`config.mk`:
```
export PLATFORM = ihp-sg13g2
export DESIGN_NAME = btn_conditioner
export DESIGN_NICKNAME = d
export VERILOG_FILES = /design/src/rtl/btn_conditioner.sv
export SDC_FILE = /design/constraint.sdc
export NUM_CORES = 1
export LEC_CHECK = 0
export ABC_AREA = 1
export BUFFER_PORTS_ARGS = -buffer_cell sg13g2_buf_4
export CAP_MARGIN = 20
export CORE_MARGIN = 20
export CORE_UTILIZATION = 65
export CTS_CLUSTER_DIAMETER = 30
export CTS_CLUSTER_SIZE = 6
export DETAILED_ROUTE_END_ITERATION = 12
export GPL_ROUTABILITY_DRIVEN = 0
export HOLD_SLACK_MARGIN = 0.15
export PLACE_DENSITY = 0.86
export SLEW_MARGIN = 10
export SYNTH_ARGS = -nofsm -noshare
export SYNTH_HDL_FRONTEND = slang
export SYNTH_SLANG_ARGS = --single-unit
```
`constraint.sdc`:
```
create_clock -name clk -period 2.15 [get_ports clk]
set_clock_uncertainty 0.1 [all_clocks]
set_input_delay 0.3225 -clock clk [delete_from_list [all_inputs] [get_ports clk]]
set_output_delay 0.3225 -clock clk [all_outputs]
set_load 0.03 [all_outputs]
```
`src/rtl/btn_conditioner.sv`:
```
// ============================================================================
// Module   : btn_conditioner
// Purpose  : Five-button synchroniser, debouncer and fixed-width strobe generator.
// Revision : 1.0
// ============================================================================
`default_nettype none

module btn_conditioner #(
    parameter int         DEBOUNCE_CYCLES = 20,
    parameter int         PULSE_CYCLES    = 100,
    parameter int         REPEAT_DELAY    = 500,
    parameter int         REPEAT_PERIOD   = 200,
    parameter logic [4:0] REPEAT_MASK     = 5'b01100
) (
    input  logic       clk,
    input  logic       rst,
    input  logic [4:0] btn_raw,
    output logic [4:0] btn,
    output logic [4:0] btn_level
);

    localparam int DB_W = $clog2(DEBOUNCE_CYCLES + 1);
    localparam int PC_W = $clog2(PULSE_CYCLES + 1);
    localparam int TM_W = $clog2(REPEAT_DELAY + 1);

    localparam logic [DB_W-1:0] C_DB_LIMIT   = DB_W'(DEBOUNCE_CYCLES);
    localparam logic [PC_W-1:0] C_PULSE_LAST = PC_W'(PULSE_CYCLES - 1);
    localparam logic [TM_W-1:0] C_DELAY_LAST = TM_W'(REPEAT_DELAY - 1);
    localparam logic [TM_W-1:0] C_PERIOD_LAST = TM_W'(REPEAT_PERIOD - 1);

    typedef enum logic [1:0] {
        ST_IDLE   = 2'd0,
        ST_HELD   = 2'd1,
        ST_REPEAT = 2'd2
    } state_t;

    genvar i;
    generate
        for (i = 0; i < 5; i++) begin : g_chan
            logic            sync1_q;
            logic            sync2_q;
            logic [DB_W-1:0] db_cnt_q;
            logic            level_q;
            logic            level_d;
            state_t          state_q;
            logic [TM_W-1:0] timer_q;
            logic [PC_W-1:0] pulse_cnt_q;
            logic            btn_q;
            logic            strobe_fire;

            // Level flips once the mismatch count has reached the limit.
            always_comb begin
                level_d = level_q;
                if (db_cnt_q == C_DB_LIMIT) begin
                    level_d = ~level_q;
                end
            end

            always_ff @(posedge clk) begin
                if (rst) begin
                    sync1_q  <= 1'b0;
                    sync2_q  <= 1'b0;
                    db_cnt_q <= '0;
                    level_q  <= 1'b0;
                end else begin
                    sync1_q <= btn_raw[i];
                    sync2_q <= sync1_q;
                    level_q <= level_d;
                    if (db_cnt_q == C_DB_LIMIT) begin
                        db_cnt_q <= '0;
                    end else if (sync2_q != level_q) begin
                        db_cnt_q <= db_cnt_q + 1'b1;
                    end else begin
                        db_cnt_q <= '0;
                    end
                end
            end

            // The FSM looks at next-cycle level so strobe and level rise together.
            always_comb begin
                strobe_fire = 1'b0;
                case (state_q)
                    ST_IDLE:   strobe_fire = level_d;
                    ST_HELD:   strobe_fire = level_d && REPEAT_MASK[i] &&
                                             (timer_q == C_DELAY_LAST);
                    ST_REPEAT: strobe_fire = level_d && (timer_q == C_PERIOD_LAST);
                    default:   strobe_fire = 1'b0;
                endcase
            end

            always_ff @(posedge clk) begin
                if (rst) begin
                    state_q     <= ST_IDLE;
                    timer_q     <= '0;
                    pulse_cnt_q <= '0;
                    btn_q       <= 1'b0;
                end else begin
                    case (state_q)
                        ST_IDLE: begin
                            if (level_d) begin
                                state_q <= ST_HELD;
                                timer_q <= '0;
                            end
                        end
                        ST_HELD: begin
                            if (!level_d) begin
                                state_q <= ST_IDLE;
                            end else if (strobe_fire) begin
                                state_q <= ST_REPEAT;
                                timer_q <= '0;
                            end else if (timer_q != C_DELAY_LAST) begin
                                timer_q <= timer_q + 1'b1;
                            end
                        end
                        ST_REPEAT: begin
                            if (!level_d) begin
                                state_q <= ST_IDLE;
                            end else if (strobe_fire) begin
                                timer_q <= '0;
                            end else if (timer_q != C_DELAY_LAST) begin
                                timer_q <= timer_q + 1'b1;
                            end
                        end
                        default: begin
                            state_q <= ST_IDLE;
                            timer_q <= '0;
                        end
                    endcase

                    if (strobe_fire) begin
                        btn_q       <= 1'b1;
                        pulse_cnt_q <= '0;
                    end else if (btn_q) begin
                        if (pulse_cnt_q == C_PULSE_LAST) begin
                            btn_q       <= 1'b0;
                            pulse_cnt_q <= '0;
                        end else begin
                            pulse_cnt_q <= pulse_cnt_q + 1'b1;
                        end
                    end
                end
            end

            assign btn[i]       = btn_q;
            assign btn_level[i] = level_q;
        end
    endgenerate

endmodule

`default_nettype wire

```
==> impl_results.md, run 1 <==
* Outcome: finished with violations
* Failing checks: max-fanout violations
* Setup Crit Path Kind: register to register
* Reg-to-reg setup timing slack at between 400 and 500 ps
* Unique masters post-synth at 29
* Fillcell total at about 760
* Clock Latency Late Sink at approximately 370 ps
* Yosys warnings at 1
* Clock Sinks at around 140
* Cell chain of the critical path: nand2_1 > inv_1 > nand2_1 > nor4_1 > nand3_1 > nand2_1 > buf_1 > nor2_1 > nor3_1
* Fmax at 587.3 MHz
* Final setup viols at 0
* DRT Wirelength at a little under 20 mm
* I/O Pins at 17
* Synth Instances at 875
* CTS tree: built
* CP Data Arrival Time at 1830 ps
* Mapped Area at around 13000 sq um
* Die area at around 33000 sq um
* Hold Crit Class: register to register
* Well Taps at 0
* Power share of the combinational group at approximately 1.2%
* Post-synthesis register bit count at about 140
* Cell Pwr Density at ~420 nW/um^2
* IR Drop Worst-Case VDD at slightly above 9000 uV
* Max stage delay on crit path at approximately 280 ps
* Routed vias at roughly 5.8k
* Initial antenna violation count at 0
* Clock slew at reported path FFs at about 20 ps
* Total gr overflow at 0
* Pre-Repair DR Iteration Count at 4
* Die Ht at about 180 microns
* Global-route wire length before repair at roughly 33 mm
* Setup crit end kind: register
* DRC at 0
* Footprint of the multi-input gates at ~5400 sq um
* Hold Buf Count CTS at 6
* Wire length on Metal2 at 11.30 mm
* Most frequent cells in the layout: 139 x nand2_1, 135 x dfrbpq_1, 135 x tiehi
* Worst Reg-to-Reg Cells at 9
* Routed Metal4 length at approximately 370 microns
* Reg area at around 6600 sq um
* Clock buffer depth at 3
* Top delay family on crit path: simple AND/OR/NAND/NOR gates
* Most common cell after layout, fill and taps aside: nand2_1
* Num rows at 36
* Final hold vios at 0
* Critical Path Source Type: register
* Detail Placement HPWL at roughly 13 mm
* Critical Path Most Common Cell: nand2_1
* MaxCap Viol Count at 0
* Vias per std cell at ~5.4
* Max-fanout violation count at 1
* RSZ-0062 raised after global routing: false
* Vias in the first global route at between 5k and 6k
* Root buf cell: buf_8
* Chip Width at 180.8 microns
* Sw power at around 0.97 mW
* Final core utilization at 81.81%
* Fin. max-slew vios at 0
* Post-CTS Resized at 0
* CP Buf/Inv Count at 2
* Sw Share at approximately 15%
* Crit path max-delay cell type: nand3_1
* WP data required at about 2300 ps
* Setup bufs post-CTS at 0
* Mean post-synth cell area at 14.73 sq um
* Input/output buffers at 16
* Tot GR Track Use at just over 8%
* Slew HR at between 80% and 90%
* Hold depth at 1
* H-tree depth at 5
* Worst Hold Path EP: g_chan[4].sync2_q
* DP Worst Slack at approximately 530 ps
* Levels on crit path at 9
* Reg2reg end: g_chan[0].timer_q[1]
* Initial DRC count at ~230
* Sequential share of the synthesized area at 51.32%
* Initial Util at about 67%
* Share of layout cells above drive strength 1 at just under 9%
* HP Start: g_chan[4].sync1_q
* Ant diodes at 0
* PnR worst setup slack at around 450 ps
* Post-route ant nets at 0
* CTS buffer count at just under 50
* Least-Margin Pin Slew at approximately 350 ps
* R2R Path Start: g_chan[0].timer_q[0]
* Metal3 WL at roughly 7.7 mm
* Nets at ~1.1k
* Area Overhead vs Synth at 21.48%
* Flop pwr share at between 50% and 60%
* Final period demand of the worst path at between 1500 and 2000 ps
* Setup TNS at 0 ps
* Crit Path Max Fanout at 8
* Part of the cycle the worst path needs at about four fifths
* Internal at between 5 and 6 mW
* Routed len/inst at around 18 microns
* Core area at ~19000 sq um
* Clock power frac at a little under half
* Pleak at roughly 310 nW
* Largest net degree at the start of global routing at 17
==> state kept, by name (all words and copies together), names as in the netlist <==
signal	cells
g_chan.btn_q	5
g_chan.pulse_cnt_q	35
g_chan.state_q	10
g_chan.sync2_q	5
g_chan.db_cnt_q	25
g_chan.sync1_q	5
g_chan.timer_q	45
g_chan.level_q	5
==> worst reg2reg max path, stage by stage (launching register included) <==
cell and delay, ps:
dfrbpq_1 200, nand2_1 140, inv_1 100, nand2_1 70, nor4_1 160, nand3_1 280, nand2_1 200, buf_1 160
nor2_1 70, nor3_1 90
==> synth_stat cells <==
master	instances	area [sq um]
a21o_1	1	12.70
a21oi_1	47	426.4
a21oi_2	7	101.6
a221oi_1	2	29.03
and2_1	3	27.22
and3_1	1	12.70
buf_1	21	152.4
buf_2	3	27.22
buf_4	1	14.52
buf_8	3	70.76
dfrbpq_1	135	6613
inv_1	108	587.9
inv_2	1	7.258
nand2_1	139	1009
nand2_2	17	185.1
nand2b_1	10	90.72
nand3_1	44	399.2
nand3b_1	2	25.40
nand4_1	30	326.6
nor2_1	126	914.5
nor2_2	4	43.55
nor2b_1	27	244.9
nor3_1	70	635.0
nor4_1	7	76.20
nor4_2	1	21.77
o21ai_1	19	172.4
tiehi	1	7.258
xnor2_1	29	420.9
xor2_1	16	232.2
==> worst max path at each step <==
stage,startpoint,endpoint,slack [ps]
after floorplan,g_chan[2].state_q[1],g_chan[2].timer_q[1],780
after global placement,g_chan[0].db_cnt_q[0],g_chan[0].timer_q[2],610
after detailed placement,g_chan[0].db_cnt_q[0],g_chan[0].timer_q[1],530
after CTS,g_chan[0].timer_q[0],g_chan[0].timer_q[1],490
after global routing,g_chan[0].timer_q[0],g_chan[0].timer_q[1],280
final,g_chan[0].timer_q[0],g_chan[0].timer_q[1],450
==> cells by family (layout without fill, tap and decap cells) <==
family / count (synthesis) / in the layout / synth area share, %
AND/OR/NAND/NOR: 481 / 481 / 31.13
buffers and inverters: 137 / 213 / 6.673
flip-flops: 135 / 135 / 51.32
AO/OA/AOI/OAI: 76 / 76 / 5.758
XOR/XNOR: 45 / 45 / 5.068
other: 1 / 135 / 0.05631
==> cell type report <==
class	count	share of cell area, %
clock inverters	7	0.2434
inverters	109	3.801
flip-flops and latches	135	42.24
tie cells	135	6.258
clock buffers	49	9.607
multi-input cells	602	34.53
repair buffers	48	3.314
==> power by group through the flow <==
stage                     Clock, mW  Combinational [mW]  Sequential [mW]
final                          3.12              0.0821             3.42
after global routing           3.26              0.0930             3.42
after CTS                      3.14              0.0768             3.42
after detailed placement          0              0.0697             3.45
after global placement            0              0.0691             3.44
after floorplan                   0              0.0535             3.44
==> metal layers <==
metal   global-route usage [%]  up-vias  share of wire [%]
Metal1                       -     3205                  -
Metal2                   21.86     2534                 58
Metal3                   11.97       77                 40
Metal4                       0        0                1.9
Metal5                       0        -                  0
==> metrics by stage <==
stage | hold WS, ps | instances | total power [mW] | cell area [sq um]
after floorplan | 145.6 | 1009 | 3.498 | 13860
after detailed placement | 151.3 | 1023 | 3.515 | 14020
after CTS | 156.6 | 1085 | 6.636 | 15660
after global routing | 160.3 | 1085 | 6.774 | 15660
after global placement | 148.7 | 1023 | 3.514 | 14020
final | 155.6 | 1085 | 6.617 | 15660
No activity file was read; power rests on OpenSTA's default activity.
==> run 2: changes to the inputs <==
Settings changed: ABC_AREA 1 to 0, CORE_UTILIZATION 65 to 56, PLACE_DENSITY 0.86 to 0.78.
Clock period 2.15 ns to 1.5 ns, I/O delays scaled along.
==> run 2 against run 1 <==
  * The run still ends with max-fanout violations unresolved
  * Routed wire length up 2.6%
  * Synthesized cell count down 2.9%
  * Combinational power up 71%
  * Core utilization down 11 points
  * Setup slack worse by 410 ps
  * Clock power up 43%
  * Via count up 5.0%
  * Critical path type unchanged
  * Largest cell class unchanged
  * Largest power group unchanged
==> impl_results.md, run 2 <==
* Outcome: finished with violations
* Failing checks: max-fanout violations
* Critical Path Source Type: register
* Tot GR Track Use at between 6 and 7%
* MaxCap Viol Count at 0
* Footprint of the multi-input gates at a little over 6000 sq um
* Root buf cell: buf_8
* H-tree depth at 5
* WP data required at approximately 1600 ps
* Cell chain of the critical path: nand2_2 > nor4_2 > xor2_1 > buf_2 > a22oi_1 > nand2b_1 > buf_8 > o21ai_1
* Most common cell after layout, fill and taps aside: tiehi
* Total gr overflow at 0
* CTS buffer count at 49
* Dpl cell area at 14580 sq um
* Top cells by area, synth: dfrbpq_1 49%, nor2_1 4.2%, o21ai_1 3.9%
* CP startpoint: g_chan[4].db_cnt_q[4]
* Most frequent cells in the layout: 135 x tiehi, 131 x dfrbpq_1, 78 x nor2_1
* Die Ht at just under 200 microns
* DP Worst Slack at -28.58 ps
* Crit path max-delay cell type: xor2_1
* Crit Path Max Fanout at 8
* Fillcell total at around 1.1k
* Core area at 23440 sq um
* Vias in the first global route at between 5k and 6k
* Fin. max-slew vios at 0
* Synth Instances at 850
* HP Start: g_chan[0].sync1_q
* Global-route wire length before repair at 32.70 mm
* Synth Flop Type: dfrbpq_1
* I/O Pins at 17
* Part of the cycle the worst path needs at a little over nine tenths
* Pre-Repair DR Iteration Count at 4
* Final period demand of the worst path at between 1000 and 1500 ps
* Input/output buffers at 16
* Clock buffer depth at 3
* Setup TNS at 0 ps
* Clock slew at reported path FFs at 30 ps
* Final instance area at 16500 sq um
* Final setup viols at 0
* IR Drop Worst-Case VDD at 6008 uV
* Fmax at approximately 680 MHz
* Slew HR at between 80% and 90%
* Max-fanout violation count at 1
* Chip Width at about 200 microns
* Nets at 1080
* Setup crit end kind: register
* Post-synthesis register bit count at about 140
* Total power at between 9 and 10 mW
* Detail Placement HPWL at 13.49 mm
* Least-Margin Pin Slew at between 200 and 300 ps
* Share of layout cells above drive strength 1 at between 10% and 20%
* DRC at 0
* Largest net degree at the start of global routing at 17
* Largest registers: g_chan.timer_q x45, g_chan.pulse_cnt_q x35, g_chan.db_cnt_q x25
* Post-synth top area share at 49.01%
* Die area at ~38000 sq um
* Num rows at 40
* R2R Path Start: g_chan[4].db_cnt_q[4]
* Vias per std cell at between 5 and 6
* RSZ-0062 raised after global routing: true
* Post-route ant nets at 0
* Synth area leader: dfrbpq_1
* Max stage delay on crit path at ~230 ps
* DRT Wirelength at roughly 20 mm
* Mean post-synth cell area at 15.88 sq um
* Final core utilization at 70.39%
* Final hold vios at 0
* Initial antenna violation count at 0
* Wire length on Metal2 at ~11 mm
* Largest register FFs at 45
* Routed len/inst at 18.45 microns
* Cell Pwr Density at 576.0 nW/um^2
* Mapped Area at ~13000 sq um
* Reg area at ~6600 sq um
* Hold Crit Class: register to register
* Clock Sinks at roughly 140
* Setup Crit Path Kind: register to register
* Yosys warnings at 1
* Top Layer Used: Metal5
* Top-count cell post-synth: dfrbpq_1
* Unique masters post-synth at 35
* Metal3 WL at a little over 8 mm
* Routed Metal4 length at about 490 microns
* Most instantiated cells after synthesis: 135 x dfrbpq_1, 78 x nor2_1, 65 x nand2_1, 58 x o21ai_1, 42 x a21oi_1
* CTS tree: built
* Routed vias at 6108
* Initial Util at between 50% and 60%
* Initial DRC count at between 300 and 400
* Sequential share of the synthesized area at between 40% and 50%
* PnR worst setup slack at about 37 ps
* Clock Latency Late Sink at 370 ps
* Well Taps at 0
* Most flops, register: g_chan.timer_q
* CP Data Arrival Time at roughly 1600 ps
* Ant diodes at 0
* Area Overhead vs Synth at 22.26%
* Pleak at 530.2 nW
-- run 2: path summary, 6_finish.rpt --
path                     endpoint  slack [ps]  depth (start not counted)
min reg2reg     g_chan[0].sync2_q         160                          1
max          g_chan[4].timer_q[0]          40                          8
max reg2reg  g_chan[4].timer_q[0]          40                          8
min             g_chan[0].sync2_q         160                          1
-- run 2: metrics by stage --
step,hold slack (ps),instances
floorplan,146.4,984
global placement,147.7,995
detailed placement,156.5,995
CTS,165.4,1061
global route,175.7,1078
finish,160.2,1078
-- run 2: layer usage --
metal,vias up,track usage (%)
Metal1,3316,-
Metal2,2674,17.67
Metal3,116,10.85
Metal4,2,0
Metal5,-,0
-- run 2: worst max-delay path: cells and delay by family (launching register included) --
family / cells / cell delay [ps]
compound gates: 2 / 170
xor+xnor: 1 / 230
simple gates: 3 / 390
buf+inv: 2 / 250
flops: 1 / 200
-- run 2: what timing repair did --
action / CTS / global route
setup endpoints to repair: 7 / 61
setup buffers: 2 / 17
hold buffers: 8 / 0
gates resized for setup: 1 / 27
pin swaps: 2 / 16
endpoints found under the hold margin: 6 / 0
-- run 2: layout make-up --
class / count / share of cell area, %
Clock buffer: 49 / 9.116
Clock inverter: 7 / 0.2309
Inverter: 33 / 1.100
Multi-Input combinational cell: 618 / 37.46
Sequential cell: 135 / 40.13
Tie cell: 135 / 5.938
Timing Repair Buffer: 101 / 6.026
-- run 2: cells by family (layout without fill, tap and decap cells) --
logic type | Yosys count | in the layout | share of synthesized area, %
simple gates | 405 | 405 | 27.46
flops | 135 | 135 | 49.01
mux | 2 | 2 | 0.2689
other cells | 1 | 135 | 0.05378
compound gates | 146 | 146 | 10.64
xor+xnor | 65 | 65 | 6.992
buf+inv | 96 | 190 | 5.580
-- run 2: report_power, final --
| group | total (mW) | internal [mW] | switching (mW) |
|---|---|---|---|
| Combinational | 0.140 | 0.0496 | 0.0906 |
| Clock | 4.46 | 3.17 | 1.29 |
| Sequential | 4.90 | 4.90 | 0.00512 |
==> run 3: changes to the inputs <==
Settings changed: CORE_UTILIZATION 56 to 40, PLACE_DENSITY 0.78 to 0.59, SETUP_SLACK_MARGIN set to 0.1.
==> run 3 against run 2 <==
  * The flow still finishes with violations (max-fanout violations)
  * Worst hold slack got worse by 5.1 ps
  * Global-route usage fell by 1.5 points
  * Sequential power barely moved
  * Die area rose by 31%
==> impl_results.md, run 3 (synthesized netlist as in run 2, its figures left out) <==
* Largest registers: g_chan.timer_q x45, g_chan.pulse_cnt_q x35, g_chan.db_cnt_q x25
* MaxCap Viol Count at 0
* HP Start: g_chan[0].sync1_q
* H-tree depth at 5
* Final hold vios at 0
* Critical Path Source Type: register
* Largest register FFs at 45
* RSZ-0062 raised after global routing: true
* WHS at 155.1 ps
* Final core utilization at between 50% and 60%
* Setup crit end kind: register
* Vias per std cell at 5.424
* DRC at 0
* CTS tree: built
* Max stage delay on crit path at about 210 ps
* Routed len/inst at about 18 microns
* Clock slew at reported path FFs at 30 ps
* DRT Wirelength at approximately 20 mm
* Cell Pwr Density at between 500 and 600 nW/um^2
* Core area at between 30000 and 40000 sq um
* Top delay family on crit path: simple AND/OR/NAND/NOR gates
* Die Ht at 223.7 microns
* Clock Sinks at 135
* Initial DRC count at between 200 and 250
* CP startpoint: g_chan[2].db_cnt_q[4]
* Cell chain of the critical path: nand2_2 > nor4_2 > xor2_1 > nand4_1 > buf_2 > buf_1 > or4_1 > o21ai_1
* Well Taps at 0
* CP Data Arrival Time at 1520 ps
* Nets at approximately 1.1k
* IR Drop Worst-Case VDD at 14440 uV
* Grt peak-use layer: Metal2
* Root buf cell: buf_8
* Share of layout cells above drive strength 1 at roughly an eighth
* Largest net degree at the start of global routing at 17
* Initial antenna violation count at 0
* Area Overhead vs Synth at 25.37%
* Setup Crit Path Kind: register to register
* GR Util Metal3 at under 10%
* CTS buffer count at between 40 and 50
* Fmax at between 700 and 800 MHz
* Pre-Repair DR Iteration Count at 4
* Vias in the first global route at around 6k
* Most common cell after layout, fill and taps aside: tiehi
* Total power at between 9 and 10 mW
* Chip Width at 223.7 microns
* Initial Util at just over 40%
* Least-Margin Pin Slew at between 200 and 250 ps
* PnR worst setup slack at roughly 110 ps
* Crit path max-delay cell type: xor2_1
* Clock Latency Late Sink at roughly 370 ps
* Clock buffer depth at 3
* Metal2 Use GR at between 10% and 20%
* Final period demand of the worst path at ~1400 ps
* Routed vias at about 6k
* Metal4 Resource Use GR at 0%
* CP Buf/Inv Count at 2
* Tot GR Track Use at roughly 5.5%
* WP data required at around 1600 ps
* Input/output buffers at 16
* Fin. max-slew vios at 0
* R2R Path Start: g_chan[2].db_cnt_q[4]
* Ant diodes at 0
* Global-route wire length before repair at 33.85 mm
* Slew HR at 90.24%
* Detail Placement HPWL at roughly 14 mm
* Most flops, register: g_chan.timer_q
* DP Worst Slack at roughly 75 ps
* Most frequent cells in the layout: 135 x tiehi, 121 x dfrbpq_1, 77 x nor2_1, 77 x buf_1, 60 x nand2_1
* Pleak at around 1100 nW
* Final setup viols at 0
* Part of the cycle the worst path needs at 92.64%
* Max-fanout violation count at 1
* Die area at 50030 sq um
* Failing checks: max-fanout violations
* I/O Pins at 17
* Outcome: finished with violations
* Num rows at 47
* Setup TNS at 0 ps
* Post-route ant nets at 0
* Total gr overflow at 0
* Crit Path Max Fanout at 8
* Hold Crit Class: register to register
-- run 3: per-layer routing --
layer,up-vias,routed length (microns)
Metal3,76,8919
Metal2,2567,11190
Metal1,3378,-
Metal4,0,307
Metal5,-,0
-- run 3: timing repair --
item / in CTS / in global routing
endpoints found under the hold margin: 20 / 0
pin swaps: 5 / 40
setup buffers: 5 / 35
setup endpoints to repair: 12 / 74
hold buffers: 9 / 0
resized for setup: 1 / 59
-- run 3: worst reg2reg max path, stage delays in order, from the launching register on --
cell	delay, ps
dfrbpq_2	180
nand2_2	50
nor4_2	170
xor2_1	210
nand4_1	120
buf_2	140
buf_1	80
or4_1	150
o21ai_1	50
-- run 3: layout make-up --
cell class,count,area [sq um]
multi-input combinational,618,6263
clock buffer,49,1504
clock inverter,7,38.10
inverter,33,179.6
fill,1858,15660
tie,135,979.8
timing repair buffer,133,1315
sequential,135,6639
-- run 3: path summary, 6_finish.rpt --
path,cells after the start,end,slack [ps]
min,1,g_chan[0].sync2_q,160
max reg2reg,8,g_chan[2].timer_q[6],110
max,8,g_chan[2].timer_q[6],110
min reg2reg,1,g_chan[0].sync2_q,160
-- run 3: stage by stage --
stage / cell area, sq um / std cells
final: 16920 / 1110
after CTS: 16390 / 1075
after global placement: 14670 / 1005
after global routing: 16920 / 1110
after detailed placement: 14670 / 1005
after floorplan: 14470 / 984
-- run 3: power breakdown --
| part | switching (mW) | internal [mW] |
|---|---|---|
| Clock | 1.31 | 3.17 |
| Sequential | 0.00406 | 4.90 |
| Combinational | 0.0898 | 0.0505 |
